This run uses the ASAP7 PDK with modified .lib files. The gates' delay, capacitance and power values were changed, so the results differ from those of the original ASAP7. The other PDK files (.lef, .gds, wire RC) are unchanged.

File: src/rtl/sample_seq.sv
// sample_seq: streams a ramp or LFSR burst to a run detector and checks its count.
// Ports: clk, rst_n, go, mode, thresh, seed, N_abv in; sig, strtCapCmp, sig_vld, busy, done, result, exp_cnt, mismatch out.
module sample_seq #(
  parameter int LEN    = 16,
  parameter int SETTLE = 2
) (
  input  logic       clk,
  input  logic       rst_n,
  input  logic       go,
  input  logic       mode,
  input  logic [7:0] thresh,
  input  logic [7:0] seed,
  input  logic [7:0] N_abv,
  output logic [7:0] sig,
  output logic       strtCapCmp,
  output logic       sig_vld,
  output logic       busy,
  output logic       done,
  output logic [7:0] result,
  output logic [7:0] exp_cnt,
  output logic       mismatch
);

  typedef enum logic [2:0] {
    S_IDLE,
    S_CAPT,
    S_STREAM,
    S_SETTLE,
    S_DONE
  } state_t;

  localparam logic [7:0] LEN_M1 = 8'(LEN - 1);
  // A zero settle time still spends one cycle in SETTLE so exp_cnt is final.
  localparam logic [7:0] SET_M1 = (SETTLE > 0) ? 8'(SETTLE - 1) : 8'd0;

  state_t     state_q;
  logic [7:0] sig_q;
  logic [7:0] thr_q;
  logic [7:0] seed_q;
  logic       mode_q;
  logic [7:0] cnt_q;
  logic [2:0] run_q;
  logic [7:0] exp_q;
  logic [7:0] res_q;
  logic       mis_q;
  logic       strt_q;
  logic       vld_q;
  logic       busy_q;
  logic       done_q;

  logic [7:0] first_d;
  logic [7:0] next_d;
  logic       gt_d;

  always_comb begin
    first_d = seed_q;
    if (!mode_q && seed_q == 8'd0) first_d = 8'h01;
    next_d = sig_q + 8'd1;
    if (!mode_q)
      next_d = {1'b0, sig_q[7:1]} ^ (sig_q[0] ? 8'hB8 : 8'h00);
    gt_d = sig_q > thr_q;
  end

  always_ff @(posedge clk or negedge rst_n) begin
    if (!rst_n) begin
      state_q <= S_IDLE;
      sig_q   <= '0;
      thr_q   <= '0;
      seed_q  <= '0;
      mode_q  <= 1'b0;
      cnt_q   <= '0;
      run_q   <= '0;
      exp_q   <= '0;
      res_q   <= '0;
      mis_q   <= 1'b0;
      strt_q  <= 1'b0;
      vld_q   <= 1'b0;
      busy_q  <= 1'b0;
      done_q  <= 1'b0;
    end else begin
      strt_q <= 1'b0;
      done_q <= 1'b0;
      case (state_q)
        S_IDLE: begin
          if (go) begin
            state_q <= S_CAPT;
            thr_q   <= thresh;
            seed_q  <= seed;
            mode_q  <= mode;
            sig_q   <= thresh;
            strt_q  <= 1'b1;
            busy_q  <= 1'b1;
            exp_q   <= '0;
            run_q   <= '0;
          end
        end
        S_CAPT: begin
          state_q <= S_STREAM;
          sig_q   <= first_d;
          vld_q   <= 1'b1;
          cnt_q   <= '0;
        end
        S_STREAM: begin
          // Score the sample on the wire this cycle.
          if (gt_d) begin
            if (run_q != 3'd4) run_q <= run_q + 3'd1;
            if (run_q == 3'd3 && exp_q != 8'hFF) exp_q <= exp_q + 8'd1;
          end else begin
            run_q <= '0;
          end
          if (cnt_q == LEN_M1) begin
            state_q <= S_SETTLE;
            vld_q   <= 1'b0;
            cnt_q   <= '0;
          end else begin
            cnt_q <= cnt_q + 8'd1;
            sig_q <= next_d;
          end
        end
        S_SETTLE: begin
          if (cnt_q == SET_M1) begin
            state_q <= S_DONE;
            done_q  <= 1'b1;
            res_q   <= N_abv;
            mis_q   <= N_abv != exp_q;
          end else begin
            cnt_q <= cnt_q + 8'd1;
          end
        end
        S_DONE: begin
          state_q <= S_IDLE;
          busy_q  <= 1'b0;
        end
        default: begin
          state_q <= S_IDLE;
          busy_q  <= 1'b0;
          vld_q   <= 1'b0;
        end
      endcase
    end
  end

  assign sig        = sig_q;
  assign strtCapCmp = strt_q;
  assign sig_vld    = vld_q;
  assign busy       = busy_q;
  assign done       = done_q;
  assign result     = res_q;
  assign exp_cnt    = exp_q;
  assign mismatch   = mis_q;

endmodule

File: config.mk
export PLATFORM = asap7
export DESIGN_NAME = sample_seq
export DESIGN_NICKNAME = d
export VERILOG_FILES = /design/src/rtl/sample_seq.sv
export SDC_FILE = /design/constraint.sdc
export NUM_CORES = 1
export LEC_CHECK = 0
export BC_NLDM_LIB_FILES = /design/modified/asap7sc7p5t_AO_RVT_FF_nldm_211120.lib /design/modified/asap7sc7p5t_INVBUF_RVT_FF_nldm_220122.lib /design/modified/asap7sc7p5t_OA_RVT_FF_nldm_211120.lib /design/modified/asap7sc7p5t_SIMPLE_RVT_FF_nldm_211120.lib /design/modified/asap7sc7p5t_SEQ_RVT_FF_nldm_220123.lib
export BUFFER_PORTS_ARGS = -buffer_cell BUFx4_ASAP7_75t_R
export CORE_ASPECT_RATIO = 2
export CORE_MARGIN = 1
export CORE_UTILIZATION = 52
export CORNER = BC
export CTS_CLUSTER_DIAMETER = 10
export DETAILED_ROUTE_END_ITERATION = 7
export GPL_ROUTABILITY_DRIVEN = 0
export PLACE_DENSITY = 0.87
export RECOVER_POWER = 50
export SYNTH_ARGS = -nofsm -noshare
export SYNTH_HDL_FRONTEND = slang
export SYNTH_SLANG_ARGS = --single-unit
File: constraint.sdc
# times in ps, capacitances in fF
create_clock -name clk -period 210 [get_ports clk]
set_input_delay 0 -clock clk [delete_from_list [all_inputs] [get_ports clk]]
set_output_delay 0 -clock clk [all_outputs]
set_load 1 [all_outputs]
File: asap7_excerpts/config.mk
# From asap7/config.mk (excerpt)
# The design's config.mk overrides what is set with ?=.
export DONT_USE_CELLS          = *x1p*_ASAP7* *xp*_ASAP7*
export DONT_USE_CELLS          += SDF* ICG*
export IO_PLACER_H             ?= M4
export IO_PLACER_V             ?= M5
export PLACE_DENSITY ?= 0.60
export MIN_ROUTING_LAYER       ?= M2
export MIN_CLK_ROUTING_LAYER   ?= M4
export MAX_ROUTING_LAYER       ?= M7
File: asap7_excerpts/tech.lef
# From asap7/lef/asap7_tech_1x_201209.lef (excerpt)
LAYER M2
  TYPE ROUTING ;
  DIRECTION HORIZONTAL ;
  WIDTH 0.018 ;
  PITCH 0.045 0.036 ;
END M2
LAYER M3
  TYPE ROUTING ;
  DIRECTION VERTICAL ;
  PITCH 0.036 ;
  WIDTH 0.018 ;
END M3
LAYER M4
  TYPE ROUTING ;
  DIRECTION HORIZONTAL ;
  PITCH 0.048 ;
  WIDTH 0.024 ;
END M4
LAYER M5
  TYPE ROUTING ;
  DIRECTION VERTICAL ;
  PITCH 0.048 ;
  WIDTH 0.024 ;
END M5
LAYER M6
  TYPE ROUTING ;
  DIRECTION HORIZONTAL ;
  PITCH 0.064 ;
  WIDTH 0.032 ;
END M6
LAYER M7
  TYPE ROUTING ;
  DIRECTION VERTICAL ;
  PITCH 0.064 ;
  WIDTH 0.032 ;
  TYPE ROUTING ;
  DIRECTION VERTICAL ;
END M7
# From asap7/lef/asap7sc7p5t_28_R_1x_220121a.lef (excerpt)
SITE asap7sc7p5t
  CLASS CORE ;
  SIZE 0.054 BY 0.270 ;
END asap7sc7p5t
File: asap7_excerpts/setRC.tcl
# From asap7/setRC.tcl (excerpt)
# kohm/um and fF/um, for estimates until the routed wires are extracted.
set_layer_rc -layer M2 -resistance 4.62311E-02 -capacitance 1.84542E-01
set_layer_rc -layer M3 -resistance 3.63251E-02 -capacitance 1.53955E-01
set_layer_rc -layer M4 -resistance 2.03083E-02 -capacitance 1.89434E-01
set_layer_rc -layer M5 -resistance 1.93005E-02 -capacitance 1.71593E-01
set_layer_rc -layer M6 -resistance 1.18619E-02 -capacitance 1.76146E-01
set_layer_rc -layer M7 -resistance 1.25311E-02 -capacitance 1.47030E-01
set_wire_rc -signal -resistance 3.23151E-02 -capacitance 1.73323E-01
set_wire_rc -clock -resistance 5.13971E-02 -capacitance 1.44549E-01
File: asap7_excerpts/modified/cells.lib
/* Modified .lib (not the original ASAP7 values) */
/* An excerpt, not the whole library; the values are the modified ones that the flow read. It holds,
   for a selection of cell families, the type with the most total area after synthesis of run 1. It
   also covers part of the worst setup path after synthesis of run 1. Some of that path's arcs have
   their delay table, with only the index points near the path's slews and loads. Where several
   tables fit an arc's edges, the slowest sets its delay; tables that set no delay on this path are
   left out. Further tables are examples, with their first few index points only. Units and nominal
   conditions, the same in each file, are given once. Everything else is left out. */
/* /design/modified/asap7sc7p5t_AO_RVT_FF_nldm_211120.lib (modified) */
library (asap7sc7p5t_AO_RVT_FF_nldm_211120) {
  delay_model : table_lookup;
  capacitive_load_unit (1,ff);
  leakage_power_unit : "1pW";
  time_unit : "1ps";
  voltage_unit : "1V";
  nom_voltage : 0.77;
  lu_table_template (delay_template_7x7_x1) {
    variable_1 : input_net_transition;
    variable_2 : total_output_net_capacitance;
  }
  power_lut_template (power_template_7x7_x1) {
    variable_1 : input_transition_time;
    variable_2 : total_output_net_capacitance;
  }
  cell (AO21x1_ASAP7_75t_R) {
    area : 0.08748;
    leakage_power () {
      value : 86.1159;
    }
    pin (Y) {
      direction : output;
      function : "(A1 * A2) + (B)";
      max_capacitance : 46.08;
      internal_power () {
        related_pin : "B";
        when : "(!A1 * !A2)";
        rise_power (power_template_7x7_x1) {
          index_1 ("5, 10");
          index_2 ("0.72, 1.44");
          values ( \
            "0.166914, 0.174767", \
            "0.1589, 0.165361" \
          );
        }
      }
    }
    pin (A1) {
      direction : input;
      capacitance : 0.824611;
    }
    pin (A2) {
      direction : input;
      capacitance : 0.84345;
    }
    pin (B) {
      direction : input;
      capacitance : 0.843836;
    }
  }
  cell (AO221x2_ASAP7_75t_R) {
    area : 0.16038;
    pin (Y) {
      direction : output;
      function : "(A1 * A2) + (B1 * B2) + (C)";
      max_capacitance : 92.16;
      timing () {
        related_pin : "B2";
        timing_sense : positive_unate;
        timing_type : combinational;
        when : "(A1 * !A2 * B1 * !C)";
        cell_fall (delay_template_7x7_x1) {
          index_1 ("5, 10");
          index_2 ("1.44, 2.88, 5.76");
          values ( \
            "25.8807, 29.0261, 34.1122", \
            "27.1915, 30.3527, 35.4384" \
          );
        }
      }
    }
    pin (A1) {
      direction : input;
      capacitance : 0.696846;
    }
    pin (A2) {
      direction : input;
      capacitance : 0.650941;
    }
    pin (B1) {
      direction : input;
      capacitance : 0.758937;
    }
    pin (B2) {
      direction : input;
      capacitance : 0.714384;
    }
    pin (C) {
      direction : input;
      capacitance : 0.710217;
    }
  }
  cell (AO22x2_ASAP7_75t_R) {
    area : 0.1458;
    pin (Y) {
      direction : output;
      function : "(A1 * A2) + (B1 * B2)";
      max_capacitance : 92.16;
      timing () {
        related_pin : "B1";
        timing_sense : positive_unate;
        timing_type : combinational;
        when : "(!A1 * A2 * B2)";
        cell_fall (delay_template_7x7_x1) {
          index_1 ("5, 10");
          index_2 ("1.44, 2.88, 5.76");
          values ( \
            "20.1585, 22.8595, 27.3093", \
            "21.6732, 24.3737, 28.8361" \
          );
        }
      }
    }
    pin (A1) {
      direction : input;
      capacitance : 0.761696;
    }
    pin (A2) {
      direction : input;
      capacitance : 0.827849;
    }
    pin (B1) {
      direction : input;
      capacitance : 0.810477;
    }
    pin (B2) {
      direction : input;
      capacitance : 0.862859;
    }
  }
  cell (AO32x1_ASAP7_75t_R) {
    area : 0.11664;
    pin (Y) {
      direction : output;
      function : "(A1 * A2 * A3) + (B1 * B2)";
      max_capacitance : 46.08;
      timing () {
        related_pin : "A1";
        timing_sense : positive_unate;
        timing_type : combinational;
        when : "(A2 * A3 * B1 * !B2)";
        cell_fall (delay_template_7x7_x1) {
          index_1 ("10, 20");
          index_2 ("0.72, 1.44");
          values ( \
            "21.5297, 24.0966", \
            "23.8337, 26.4118" \
          );
        }
      }
    }
    pin (A1) {
      direction : input;
      capacitance : 0.739391;
    }
    pin (A2) {
      direction : input;
      capacitance : 0.62475;
    }
    pin (A3) {
      direction : input;
      capacitance : 0.688206;
    }
    pin (B1) {
      direction : input;
      capacitance : 0.646259;
    }
    pin (B2) {
      direction : input;
      capacitance : 0.589308;
    }
  }
}
/* /design/modified/asap7sc7p5t_INVBUF_RVT_FF_nldm_220122.lib (modified) */
library (asap7sc7p5t_INVBUF_RVT_FF_nldm_211120) {
  lu_table_template (delay_template_7x7_x1) {
    variable_1 : input_net_transition;
    variable_2 : total_output_net_capacitance;
  }
  cell (BUFx2_ASAP7_75t_R) {
    area : 0.0729;
    leakage_power () {
      value : 103.505;
    }
    pin (Y) {
      direction : output;
      function : "A";
      max_capacitance : 92.16;
    }
    pin (A) {
      direction : input;
      capacitance : 0.605894;
    }
  }
  cell (BUFx6f_ASAP7_75t_R) {
    area : 0.1458;
    pin (Y) {
      direction : output;
      function : "A";
      max_capacitance : 184.32;
      timing () {
        related_pin : "A";
        timing_sense : positive_unate;
        timing_type : combinational;
        cell_fall (delay_template_7x7_x1) {
          index_1 ("10, 20, 40");
          index_2 ("5.76, 11.52");
          values ( \
            "18.7301, 22.1813", \
            "22.6059, 25.9938", \
            "28.2375, 31.7825" \
          );
        }
      }
    }
    pin (A) {
      direction : input;
      capacitance : 1.39982;
    }
  }
  cell (INVx1_ASAP7_75t_R) {
    area : 0.04374;
    leakage_power () {
      value : 21.2005;
    }
    pin (Y) {
      direction : output;
      function : "!A";
      max_capacitance : 46.08;
      timing () {
        related_pin : "A";
        timing_sense : negative_unate;
        timing_type : combinational;
        cell_rise (delay_template_7x7_x1) {
          index_1 ("5, 10, 20");
          index_2 ("0.72, 1.44, 2.88");
          values ( \
            "4.68473, 6.46604, 9.95413", \
            "6.01789, 7.98289, 11.4553", \
            "7.90457, 10.5147, 14.6276" \
          );
        }
      }
    }
    pin (A) {
      direction : input;
      capacitance : 0.793111;
    }
  }
}
/* /design/modified/asap7sc7p5t_OA_RVT_FF_nldm_211120.lib (modified) */
library (asap7sc7p5t_OA_RVT_FF_nldm_211120) {
  lu_table_template (delay_template_7x7_x1) {
    variable_1 : input_net_transition;
    variable_2 : total_output_net_capacitance;
  }
  cell (OA211x2_ASAP7_75t_R) {
    area : 0.11664;
    pin (Y) {
      direction : output;
      function : "(A1 * B * C) + (A2 * B * C)";
      max_capacitance : 92.16;
      timing () {
        related_pin : "C";
        timing_sense : positive_unate;
        timing_type : combinational;
        when : "(A1 * A2 * B)";
        cell_fall (delay_template_7x7_x1) {
          index_1 ("10, 20");
          index_2 ("1.44, 2.88");
          values ( \
            "28.9573, 31.9042", \
            "32.2708, 35.2226" \
          );
        }
      }
    }
    pin (A1) {
      direction : input;
      capacitance : 0.568224;
    }
    pin (A2) {
      direction : input;
      capacitance : 0.59894;
    }
    pin (B) {
      direction : input;
      capacitance : 0.458868;
    }
    pin (C) {
      direction : input;
      capacitance : 0.469624;
    }
  }
  cell (OA21x2_ASAP7_75t_R) {
    area : 0.10206;
    leakage_power () {
      value : 81.6912;
    }
    pin (Y) {
      direction : output;
      function : "(A1 * B) + (A2 * B)";
      max_capacitance : 92.16;
    }
    pin (A1) {
      direction : input;
      capacitance : 0.649275;
    }
    pin (A2) {
      direction : input;
      capacitance : 0.680915;
    }
    pin (B) {
      direction : input;
      capacitance : 0.668137;
    }
  }
}
/* /design/modified/asap7sc7p5t_SIMPLE_RVT_FF_nldm_211120.lib (modified) */
library (asap7sc7p5t_SIMPLE_RVT_FF_nldm_250407) {
  lu_table_template (delay_template_7x7) {
    variable_1 : input_net_transition;
    variable_2 : total_output_net_capacitance;
  }
  power_lut_template (power_template_7x7) {
    variable_1 : input_transition_time;
    variable_2 : total_output_net_capacitance;
  }
  cell (AND2x2_ASAP7_75t_R) {
    area : 0.08748;
    cell_leakage_power : 73.1116;
    leakage_power () {
      value : 73.1116;
    }
    pin (Y) {
      direction : output;
      function : "(A * B)";
      max_capacitance : 92.16;
      timing () {
        related_pin : "A";
        timing_sense : positive_unate;
        timing_type : combinational;
        cell_rise (delay_template_7x7) {
          index_1 ("5, 10, 20");
          index_2 ("1.44, 2.88, 5.76");
          values ( \
            "11.7278, 13.736, 17.2001", \
            "12.5106, 14.5169, 17.9764", \
            "13.9077, 15.9246, 19.3943" \
          );
        }
      }
    }
    pin (A) {
      direction : input;
      capacitance : 0.565527;
    }
    pin (B) {
      direction : input;
      capacitance : 0.577011;
    }
  }
  cell (MAJx2_ASAP7_75t_R) {
    area : 0.13122;
    cell_leakage_power : 107.23;
    leakage_power () {
      value : 107.23;
    }
    pin (Y) {
      direction : output;
      function : "(A * B) + (A * C) + (B * C)";
      max_capacitance : 92.16;
      timing () {
        related_pin : "A";
        timing_sense : positive_unate;
        timing_type : combinational;
        cell_rise (delay_template_7x7) {
          index_1 ("5, 10");
          index_2 ("1.44, 2.88, 5.76");
          values ( \
            "20.5973, 23.784, 29.2355", \
            "22.3875, 25.5692, 31.0074" \
          );
        }
      }
    }
    pin (A) {
      direction : input;
      capacitance : 0.679892;
    }
    pin (B) {
      direction : input;
      capacitance : 1.28822;
    }
    pin (C) {
      direction : input;
      capacitance : 1.10937;
    }
  }
  cell (NAND2x1_ASAP7_75t_R) {
    area : 0.08748;
    cell_leakage_power : 54.0369;
    leakage_power () {
      value : 54.0369;
    }
    pin (Y) {
      direction : output;
      function : "(!A) + (!B)";
      max_capacitance : 46.08;
      timing () {
        related_pin : "A";
        timing_sense : negative_unate;
        timing_type : combinational;
        cell_rise (delay_template_7x7) {
          index_1 ("5, 10, 20");
          index_2 ("0.72, 1.44");
          values ( \
            "6.4366, 8.09848", \
            "7.797, 9.46881", \
            "10.2043, 12.1934" \
          );
        }
      }
    }
    pin (A) {
      direction : input;
      capacitance : 1.52136;
    }
    pin (B) {
      direction : input;
      capacitance : 1.52358;
    }
  }
  cell (NOR2x1_ASAP7_75t_R) {
    area : 0.08748;
    cell_leakage_power : 45.4142;
    leakage_power () {
      value : 45.4142;
    }
    pin (Y) {
      direction : output;
      function : "(!A * !B)";
      max_capacitance : 46.08;
      timing () {
        related_pin : "A";
        timing_sense : negative_unate;
        timing_type : combinational;
        cell_rise (delay_template_7x7) {
          index_1 ("5, 10, 20");
          index_2 ("0.72, 1.44, 2.88");
          values ( \
            "6.24663, 7.9858, 11.3874", \
            "7.36866, 9.16334, 12.5819", \
            "8.8142, 10.9539, 14.7526" \
          );
        }
      }
      internal_power () {
        related_pin : "B";
        rise_power (power_template_7x7) {
          index_1 ("5, 10");
          index_2 ("0.72, 1.44, 2.88");
          values ( \
            "0.507016, 0.518733, 0.528157", \
            "0.493989, 0.503706, 0.516511" \
          );
        }
      }
    }
    pin (A) {
      direction : input;
      capacitance : 1.08944;
    }
    pin (B) {
      direction : input;
      capacitance : 1.10419;
    }
  }
  cell (OR3x1_ASAP7_75t_R) {
    area : 0.08748;
    cell_leakage_power : 47.3244;
    leakage_power () {
      value : 47.3244;
    }
    pin (Y) {
      direction : output;
      function : "(A) + (B) + (C)";
      max_capacitance : 46.08;
      timing () {
        related_pin : "A";
        timing_sense : positive_unate;
        timing_type : combinational;
        cell_rise (delay_template_7x7) {
          index_1 ("5, 10");
          index_2 ("0.72, 1.44");
          values ( \
            "7.28944, 8.80825", \
            "8.31631, 9.83704" \
          );
        }
      }
    }
    pin (A) {
      direction : input;
      capacitance : 0.653695;
    }
    pin (B) {
      direction : input;
      capacitance : 0.613187;
    }
    pin (C) {
      direction : input;
      capacitance : 0.646268;
    }
  }
  cell (TIEHIx1_ASAP7_75t_R) {
    area : 0.04374;
    cell_leakage_power : 0.89944;
    leakage_power () {
      value : 0.89944;
    }
    pin (H) {
      direction : output;
      function : "1";
    }
  }
  cell (XNOR2x1_ASAP7_75t_R) {
    area : 0.17496;
    pin (Y) {
      direction : output;
      function : "(A * B) + (!A * !B)";
      max_capacitance : 46.08;
      timing () {
        related_pin : "B";
        timing_sense : positive_unate;
        timing_type : combinational;
        when : "A";
        cell_fall (delay_template_7x7) {
          index_1 ("20, 40");
          index_2 ("0.72, 1.44, 2.88");
          values ( \
            "21.6304, 23.7797, 27.7042", \
            "26.906, 29.1218, 33.0885" \
          );
        }
      }
    }
    pin (A) {
      direction : input;
      capacitance : 1.83253;
    }
    pin (B) {
      direction : input;
      capacitance : 1.85217;
    }
  }
  cell (XOR2x2_ASAP7_75t_R) {
    area : 0.16038;
    cell_leakage_power : 165.606;
    leakage_power () {
      value : 165.606;
    }
    pin (Y) {
      direction : output;
      function : "(A * !B) + (!A * B)";
      max_capacitance : 92.16;
    }
    pin (A) {
      direction : input;
      capacitance : 1.08545;
    }
    pin (B) {
      direction : input;
      capacitance : 1.1791;
    }
  }
}
/* /design/modified/asap7sc7p5t_SEQ_RVT_FF_nldm_220123.lib (modified) */
library (asap7sc7p5t_SEQ_RVT_FF_nldm_220123) {
  lu_table_template (delay_template_7x7) {
    variable_1 : input_net_transition;
    variable_2 : total_output_net_capacitance;
  }
  power_lut_template (passive_power_template_7x1) {
    variable_1 : input_transition_time;
  }
  cell (DFFASRHQNx1_ASAP7_75t_R) {
    area : 0.37908;
    leakage_power () {
      value : 236.432;
    }
    pin (QN) {
      direction : output;
      function : "IQN";
      max_capacitance : 46.08;
      timing () {
        related_pin : "CLK";
        timing_sense : non_unate;
        timing_type : rising_edge;
        cell_fall (delay_template_7x7) {
          index_1 ("5, 10, 20");
          index_2 ("2.88, 5.76");
          values ( \
            "30.3918, 36.6534", \
            "31.3914, 37.6512", \
            "33.2144, 39.4745" \
          );
        }
      }
    }
    pin (CLK) {
      direction : input;
      capacitance : 0.588688;
      internal_power () {
        when : "(!D * !RESETN * !SETN * !QN)";
        rise_power (passive_power_template_7x1) {
          index_1 ("5, 10, 20");
          values ( \
            "0.36795, 0.362626, 0.357469" \
          );
        }
      }
    }
    pin (D) {
      direction : input;
      capacitance : 0.729412;
    }
    pin (RESETN) {
      direction : input;
      capacitance : 0.939404;
    }
    pin (SETN) {
      direction : input;
      capacitance : 1.36242;
    }
    ff (IQN,IQNN) {
      clear : "!SETN";
      clocked_on : "CLK";
      next_state : "!D";
      preset : "!RESETN";
    }
  }
}
The following results are with the modified .lib, not the original.
---- Use of the excerpt's cells after synthesis of run 1 ----
instances and area
  library cell      count  area (um2)
  DFFASRHQNx1       60     22.745
  AO21x1            48     4.199
  NOR2x1            30     2.624
  INVx1             49     2.143
  XOR2x2            13     2.085
  AND2x2            20     1.750
  OA21x2            14     1.429
  NAND2x1           16     1.400
  OR3x1             11     0.962
  AO32x1            7      0.816
  OA211x2           7      0.816
  BUFx2             9      0.656
  XNOR2x1           3      0.525
  BUFx6f            2      0.292
  AO221x2           1      0.160
  AO22x2            1      0.146
  MAJx2             1      0.131
  TIEHIx1           1      0.044
  other types (20)  77     8.908
  total             370    51.832

---- Worst setup path after synthesis of run 1, arc by arc ----
Ideal clock, no wire load.
start of the path
  kind .................................... register to register
  clock arrival at the launching flip-flop .. 0.0 ps
arc by arc
  library cell  arc        edges         input transition (ps)  load capacitance (fF)  arc delay (ps)
  DFFASRHQNx1   CLK -> QN  rise -> fall  0.0                    5.29                   34.6
  XNOR2x1       B -> Y     fall -> fall  24.9                   0.46                   22.1
  OA211x2       C -> Y     fall -> fall  12.2                   2.07                   31.0
  AO22x1        A2 -> Y    fall -> fall  13.0                   0.71                   20.8
  AO221x2       B2 -> Y    fall -> fall  8.7                    3.05                   30.3
  BUFx6f        A -> Y     fall -> fall  15.5                   7.54                   21.9
  AO32x1        A1 -> Y    fall -> fall  12.5                   0.80                   22.4
  AO22x2        B1 -> Y    fall -> fall  9.8                    0.73                   20.3
at the end point
  data arrival time ....................... 203.4 ps
  data required time ...................... 206.5 ps
  slack ................................... 3.1 ps

The following results are with the modified .lib, not the original.
==> summary.md, run 1 <==
| Metric | Value |
|---|---|
| CP Capture Point | `exp_cnt[1]$_DFFE_PN0P_` |
| R2R Setup Slk | `-3 ps` |
| Crit Path Class | `reg2reg` |
| Critical register-to-register path startpoint | `sig[3]$_DFFE_PN0P_` |
| Min-delay worst type | `in2reg` |
| GR Overflow Total | `0` |
| Clock share of power | `9.7%` |
| CP Data Required Time | `260 ps` |
| Mapped Area | `51.8 um2` |
| GRT Overall Usage | `10.2%` |
| Skew-Pair Late Insertion Delay | `60 ps` |
| RSZ-0062 raised after global routing | `true` |
| Final nets | `603` |
| Levels on crit path | `6` |
| Pin count of the biggest net entering global routing | `61` |
| Total CTS buffers | `9` |
| Worst clock skew | `4.35 ps` |
| Post-layout min period | `213 ps` |
| Leak | `slightly below 40 nW` |
| Worst Path Buf+Inv | `0` |
| Max Clk Rate | `4.69 GHz` |
| Int Pwr | `1.82 mW` |
| Ys Warns | `1` |
| Max H-tree Level | `3` |
| Sequential Power Share | `28.9%` |
| Outcome | `complete, but fails checks` |
| Cell Chain, Critical Path | `XNOR2x1 > OA211x2 > AO22x2 > AO221x2 > AOI21x1 > AO221x1` |
| Final std cells w/o fill | `682` |
| Core area | `96.7 um2` |
| Core Util, Final | `between 70% and 80%` |
| Post-Route WL | `1.17 mm` |
| Depth of the worst register-to-register path | `6` |
| Register bit total from synthesis | `60` |
| Violated checks | `setup timing` |
| DP Wirelength | `between 800 and 900 um` |
| M2 WL | `between 300 and 400 um` |
| Slew Viols, Final | `0` |
| Fin. Hold Viols | `0` |
| Power per cell area | `42700 nW/um2` |
| Switching pwr | `1.20 mW` |
| Hold path depth | `4` |
| Max FO, Critical Path | `7` |
| CP startpoint | `sig[3]$_DFFE_PN0P_` |
| Placed insts | `~600` |
| Commonest non-fill, non-tap cells in the layout | `BUFx2, BUFx4, DFFASRHQNx1, TIEHIx1, INVx1` |
| Worst EP arrival | `263 ps` |
| Sw frac | `39.7%` |
| Worst Max-Slew Pin Slew | `about 320 ps` |
| Async set-or-reset flop fraction in the synthesized netlist | `100%` |
| CP delay by family, top | `compound AO/OA/AOI/OAI gates` |
| 1st-iter DRT viols | `69` |
| Synth top area share | `43.9%` |
| Most used routing layer | `M3` |
| Synth Flop Type | `DFFASRHQNx1` |
| Cells after Synth | `370` |
| Die area | `146 um2` |
| Max-slew headroom | `less than 1%` |
| Final setup violation count | `4` |
| Vias in the first global route | `4022` |
| Diode count | `0` |
| CTS Sinks | `60` |
| I/O pin total | `57` |
| CTS tree | `done` |
| Vias | `4183` |
| Initial Utilization | `53.6%` |
| Synth area leaders | `DFFASRHQNx1, AO21x1, NOR2x1` |
| First-pass DRT Iterations | `4` |
| Pwr Total | `3.02 mW` |
| DRC | `0` |
| Crit path capture type | `flop` |
| Slowest CP cell | `AO221x2` |
| DR WL M3 | `687 um` |
| GR Util M3 | `between 20 and 25%` |
| Site row count | `51` |
| Max-cap violations | `0` |
| R2R Path End | `exp_cnt[1]$_DFFE_PN0P_` |
| Hold_ws | `0.956 ps` |
| Share of cells above drive strength 1 | `43.4%` |
| Post-Place Worst Slack | `-1.85 ps` |
| Post-route ant nets | `0` |
| Root Buffer | `BUFx4` |
| Die height | `16.1 um` |
| Port Buf Inserts | `56` |
| Slowest stage delay, CP | `36 ps` |
| Area growth syn-to-layout | `36.3%` |
| Area leader, netlist | `DFFASRHQNx1` |
| M4 wire length | `around 100 um` |
| Combinational Power Share | `61.4%` |
| Peak supply drop | `0.00873 V` |
| M4 usage | `2.62%` |
| Avg WL per Cell | `1.71 um` |
| First-pass GRT wire length | `1.88 mm` |
| Distinct cells, synth | `38` |
| Detailed-route vias per instance | `6.13` |
| Register area share after synthesis | `roughly 44%` |
| Commonest non-fill, non-tap cell in the layout | `BUFx2` |
| Crit path launch type | `flop` |
| Fin crit share | `102%` |
| Clock Tree Buf Depth | `2` |
| Worst-path clk slew | `21 ps` |
| M2 usage | `18.9%` |
| Syn Area/Cell | `0.140 um2` |
| Worst Setup Slack, final | `-3.19 ps` |
| Die width | `9.06 um` |
==> timing repair <==
action,4_1_cts,5_1_grt
setup buffers,1,1
hold buffers,59,5
endpoints found under the setup margin,5,5
gates resized for setup,0,1
pin swaps,1,2
cloned,0,1
hold endpoints to repair,97,12
==> worst register-to-register path, stage by stage (launching register included) <==
cell	delay [ps]
DFFASRHQNx1	35
XNOR2x1	22
OA211x2	31
AO22x2	22
AO221x2	36
AOI21x1	29
AO221x1	29
==> cell families after synthesis <==
group	count (synthesis)	synth area share, %
AOI/OAI and AO/OA	106	22.0
xor gates and xnor gates	21	6.58
adders and majority gates	1	0.253
buffers and inverters	69	7.43
DFF	60	43.9
other	1	0.0844
and+or+nand+nor	112	19.8
==> stage by stage <==
step	setup TNS [ps]	area (um2)
2_1_floorplan	0	54.4
3_3_place_gp	0	64.2
3_5_place_dp	-3.87	64.2
4_1_cts	-1.24	70.1
5_1_grt	-17.3	70.7
6_report	-8.07	70.7
==> metal layers <==
metal  vias up  part of all wire (%)
M7           -                     0
M1        1606                     -
M5           0                   3.4
M6           0                     0
M3         275                    59
M2        2252                    29
M4          50                   8.9
==> worst min path at each step <==
stage,startpoint,end,slack (ps)
after floorplan,rst_n,busy$_DFFE_PN0P_,-11
after global placement,seed[2],seed_q[2]$_DFFE_PN0P_,30
after detailed placement,seed[3],seed_q[3]$_DFFE_PN0P_,30
after CTS,thresh[0],thr_q[0]$_DFFE_PN0P_,0.00001
after global routing,thresh[3],thr_q[3]$_DFFE_PN0P_,0.2
final,thresh[3],thr_q[3]$_DFFE_PN0P_,1
==> Yosys cell counts, types with 5 or more instances <==
cell / number
AND3x1: 10
BUFx2: 9
OR2x2: 8
INVx1: 49
OA21x2: 14
XOR2x2: 13
NOR2x1: 30
AO21x1: 48
AO32x1: 7
OR3x1: 11
AOI21x1: 5
AND4x2: 5
XNOR2x2: 5
OA211x2: 7
AO22x1: 7
AND2x2: 20
DFFASRHQNx1: 60
AO221x1: 8
NAND2x1: 16
==> area by class of cell <==
type                            instances  area (um2)
Fill cell                             456        26.0
Sequential cell                        60        22.7
Inverter                               52        2.32
Tie cell                               60        2.62
Clock inverter                          4       0.277
Timing Repair Buffer                  151        13.2
Multi-Input combinational cell        241        25.3
Tap cell                              102        2.97
Clock buffer                           12        1.22
==> power groups by stage <==
stage | registers [mW] | clock network [mW] | logic [mW]
after CTS | 0.872 | 0.295 | 1.82
after floorplan | 0.884 | 0 | 1.43
after global placement | 0.879 | 0 | 1.74
final | 0.873 | 0.294 | 1.85
after detailed placement | 0.886 | 0 | 1.76
after global routing | 0.885 | 0.309 | 1.92
==> sequential cells by signal, summed over array words and instances (netlist names) <==
signal and cells:
run_q 3, seed_q 8, exp_cnt 8, mismatch 1, busy 1, thr_q 8
mode_q 1, done 1, strtCapCmp 1, sig 8, sig_vld 1, result 8
cnt_q 8, state_q 3
Note: power is estimated with default switching activity, not from simulation.
==> run 2: changes to the inputs <==
Settings changed: ABC_AREA set to 1, CORE_UTILIZATION 52 to 53, PLACE_DENSITY 0.87 to 0.88.
The following results are with the modified .lib, not the original.
==> run 2 against run 1 <==
  * The flow now finishes without violations
  * Maximum frequency grew 7.8%
  * Clock skew shrank 0.61 ps
  * Synthesized area grew 6.9%
  * Non-clock buffer count shrank 12
  * Global-route usage shrank 0.28 points
  * Worst hold slack gained 1.2 ps
  * Combinational power grew 9%
  * Die area grew 4.0%
  * Flip-flop and latch count is the same
  * First-iteration DRC count grew 39%
  * Register-to-register slack gained 15 ps
  * Critical path type unchanged
==> summary.md, run 2 <==
| Metric | Value |
|---|---|
| Commonest cells in the netlist | `DFFASRHQNx1, INVx1, NOR2x1` |
| Max-cap violations | `0` |
| Skew-Pair Late Insertion Delay | `60 ps` |
| Share of cells above drive strength 1 | `38.6%` |
| Final setup violation count | `0` |
| Diode count | `0` |
| Area growth syn-to-layout | `31.0%` |
| Peak supply drop | `0.0112 V` |
| Core area | `103 um2` |
| I/O pin total | `57` |
| Post-Place Worst Slack | `16.2 ps` |
| Site row count | `53` |
| DRC | `0` |
| Ys Warns | `1` |
| Outcome | `complete, no violations` |
| Post-route ant nets | `0` |
| Area leader, netlist | `DFFASRHQNx1` |
| Detailed-route vias per instance | `5.82` |
| CP Data Required Time | `roughly 260 ps` |
| Min-delay worst type | `in2reg` |
| Clock Tree Buf Depth | `2` |
| Setup Buffers After CTS | `0` |
| Crit Path Class | `reg2reg` |
| Sequential Power Share | `29.3%` |
| Fin Setup TNS | `0 ps` |
| GRT Overall Usage | `9.91%` |
| RSZ-0062 raised after global routing | `false` |
| First-pass GRT wire length | `a little under 2 mm` |
| Synth area leaders | `DFFASRHQNx1, NOR2x1, AO21x1` |
| Crit path capture type | `flop` |
| Vias | `4164` |
| Top-count cell post-synth | `DFFASRHQNx1` |
| Pin count of the biggest net entering global routing | `61` |
| Initial Utilization | `53.9%` |
| Port Buf Inserts | `56` |
| Crit path launch type | `flop` |
| Commonest non-fill, non-tap cells in the layout | `BUFx2, BUFx4, DFFASRHQNx1, TIEHIx1, INVx1` |
| Syn Area/Cell | `0.135 um2` |
| Combinational Power Share | `roughly three fifths` |
| Mapped Area | `55.4 um2` |
| Leak | `39.0 nW` |
| Synth Flop Type | `DFFASRHQNx1` |
| Commonest non-fill, non-tap cell in the layout | `BUFx2` |
| Die height | `16.5 um` |
| Slew Viols, Final | `0` |
| Register bit total from synthesis | `60` |
| CTS tree | `done` |
| Post-Route WL | `1.16 mm` |
| Worst Max-Slew Pin Slew | `a little over 300 ps` |
| Async set-or-reset flop fraction in the synthesized netlist | `100%` |
| Worst-path clk slew | `20 ps` |
| Avg WL per Cell | `1.62 um` |
| Final nets | `632` |
| Synth top area share | `41.0%` |
| Max Clk Rate | `5.06 GHz` |
| Register area share after synthesis | `between 40 and 50%` |
| First-pass DRT Iterations | `2` |
| Worst Setup Slack, final | `roughly 12 ps` |
| Distinct cells, synth | `36` |
| Total CTS buffers | `9` |
| Max FO, Critical Path | `11` |
| Fin. Hold Viols | `0` |
| GR Overflow Total | `0` |
| Clock share of power | `9.0%` |
| DP Wirelength | `between 800 and 900 um` |
| Fin crit share | `94.2%` |
| Die area | `approximately 150 um2` |
| Post-layout min period | `between 150 and 200 ps` |
| Hold_ws | `approximately 2.2 ps` |
| Sw frac | `approximately 44%` |
| Cells after Synth | `411` |
| Worst EP arrival | `246 ps` |
| Switching pwr | `1.44 mW` |
| Int Pwr | `1.83 mW` |
| Max H-tree Level | `3` |
| Max-slew headroom | `under 10%` |
| Power per cell area | `45100 nW/um2` |
| Worst clock skew | `between 3 and 4 ps` |
| Pwr Total | `3.27 mW` |
| Vias in the first global route | `approximately 4300` |
| Root Buffer | `BUFx4` |
| CTS Sinks | `60` |
| 1st-iter DRT viols | `96` |
| Die width | `9.23 um` |
[run 2: cell count changes after synthesis, sizes merged, moves of 7 or more]
cell | before | now
AND2 | 21 | 32
OR4 | 2 | 9
NOR2 | 30 | 55
NAND2 | 16 | 29
OA21 | 14 | 5
OAI21 | 4 | 21
AO221 | 9 | 0
XOR2 | 13 | 20
INV | 52 | 63
[run 2: critical path: stages (launching register included)]
cell and delay, ps:
DFFASRHQNx1 39, XOR2x2 37, NOR2x1 8, AND2x2 15
INVx2 6, OAI21x1 10, NAND2x1 27, OAI21x1 28
OAI21x1 15
[run 2: path summary, 6_finish.rpt]
kind | start | end | slack, ps | cells past startpoint
max | sig[5]$_DFFE_PN0P_ | exp_cnt[1]$_DFFE_PN0P_ | 12 | 8
min | N_abv[2] | result[2]$_DFFE_PN0P_ | 2 | 4
max reg2reg | sig[5]$_DFFE_PN0P_ | exp_cnt[1]$_DFFE_PN0P_ | 12 | 8
min reg2reg | mismatch$_DFFE_PN0P_ | mismatch$_DFFE_PN0P_ | 32 | 1
max in group asynchronous | rst_n | cnt_q[2]$_DFFE_PN0P_ | 109 | 3
min in group asynchronous | rst_n | thr_q[3]$_DFFE_PN0P_ | 38 | 3
[run 2: cells by family (layout without fill, tap and decap cells)]
| logic type | Yosys count | count (layout) | synth area share [%] |
|---|---|---|---|
| compound gates | 91 | 91 | 17.1 |
| xor+xnor | 24 | 24 | 6.97 |
| buf+inv | 79 | 218 | 9.05 |
| simple gates | 156 | 156 | 25.8 |
| flops | 60 | 60 | 41.0 |
| other cells | 1 | 60 | 0.0789 |
[run 2: what timing repair did]
item	in CTS	in global routing
endpoints found under the hold margin	95	17
hold buffers	67	6
resized for setup	0	0
[run 2: through the flow]
step           std cells  cell area, um2  util (%)
3_3_place_gp         626            65.8      64.1
4_1_cts              709            72.2      70.3
5_1_grt              715            72.6      70.6
3_5_place_dp         626            65.8      64.1
2_1_floorplan        470            58.0         -
6_report             715            72.6      70.6
[run 2: cell type report]
class	instances	area, um2
clock buffers	12	1.22
clock inverters	4	0.277
fillers	524	30.2
inverters	63	3.03
multi-input cells	271	27.6
flip-flops and latches	60	22.7
well taps	106	3.09
tie cells	60	2.62
repair buffers	139	12.0
[run 2: power by group through the flow]
stage          Clock [mW]  Sequential (mW)  Combinational (mW)
2_1_floorplan           0            0.919                1.75
3_3_place_gp            0            0.964                1.91
3_5_place_dp            0            0.971                1.93
4_1_cts             0.297            0.957                2.01
5_1_grt             0.312            0.970                2.10
6_report            0.294            0.958                2.02
[run 2: metal layers]
metal / global-route usage [%] / up-vias / wire length, um
M7: 0 / - / 0
M6: 0 / 0 / 0
M5: 4.05 / 0 / 52
M4: 2.24 / 50 / 81
M3: 24.8 / 232 / 703
M2: 16.5 / 2235 / 321
M1: - / 1647 / -
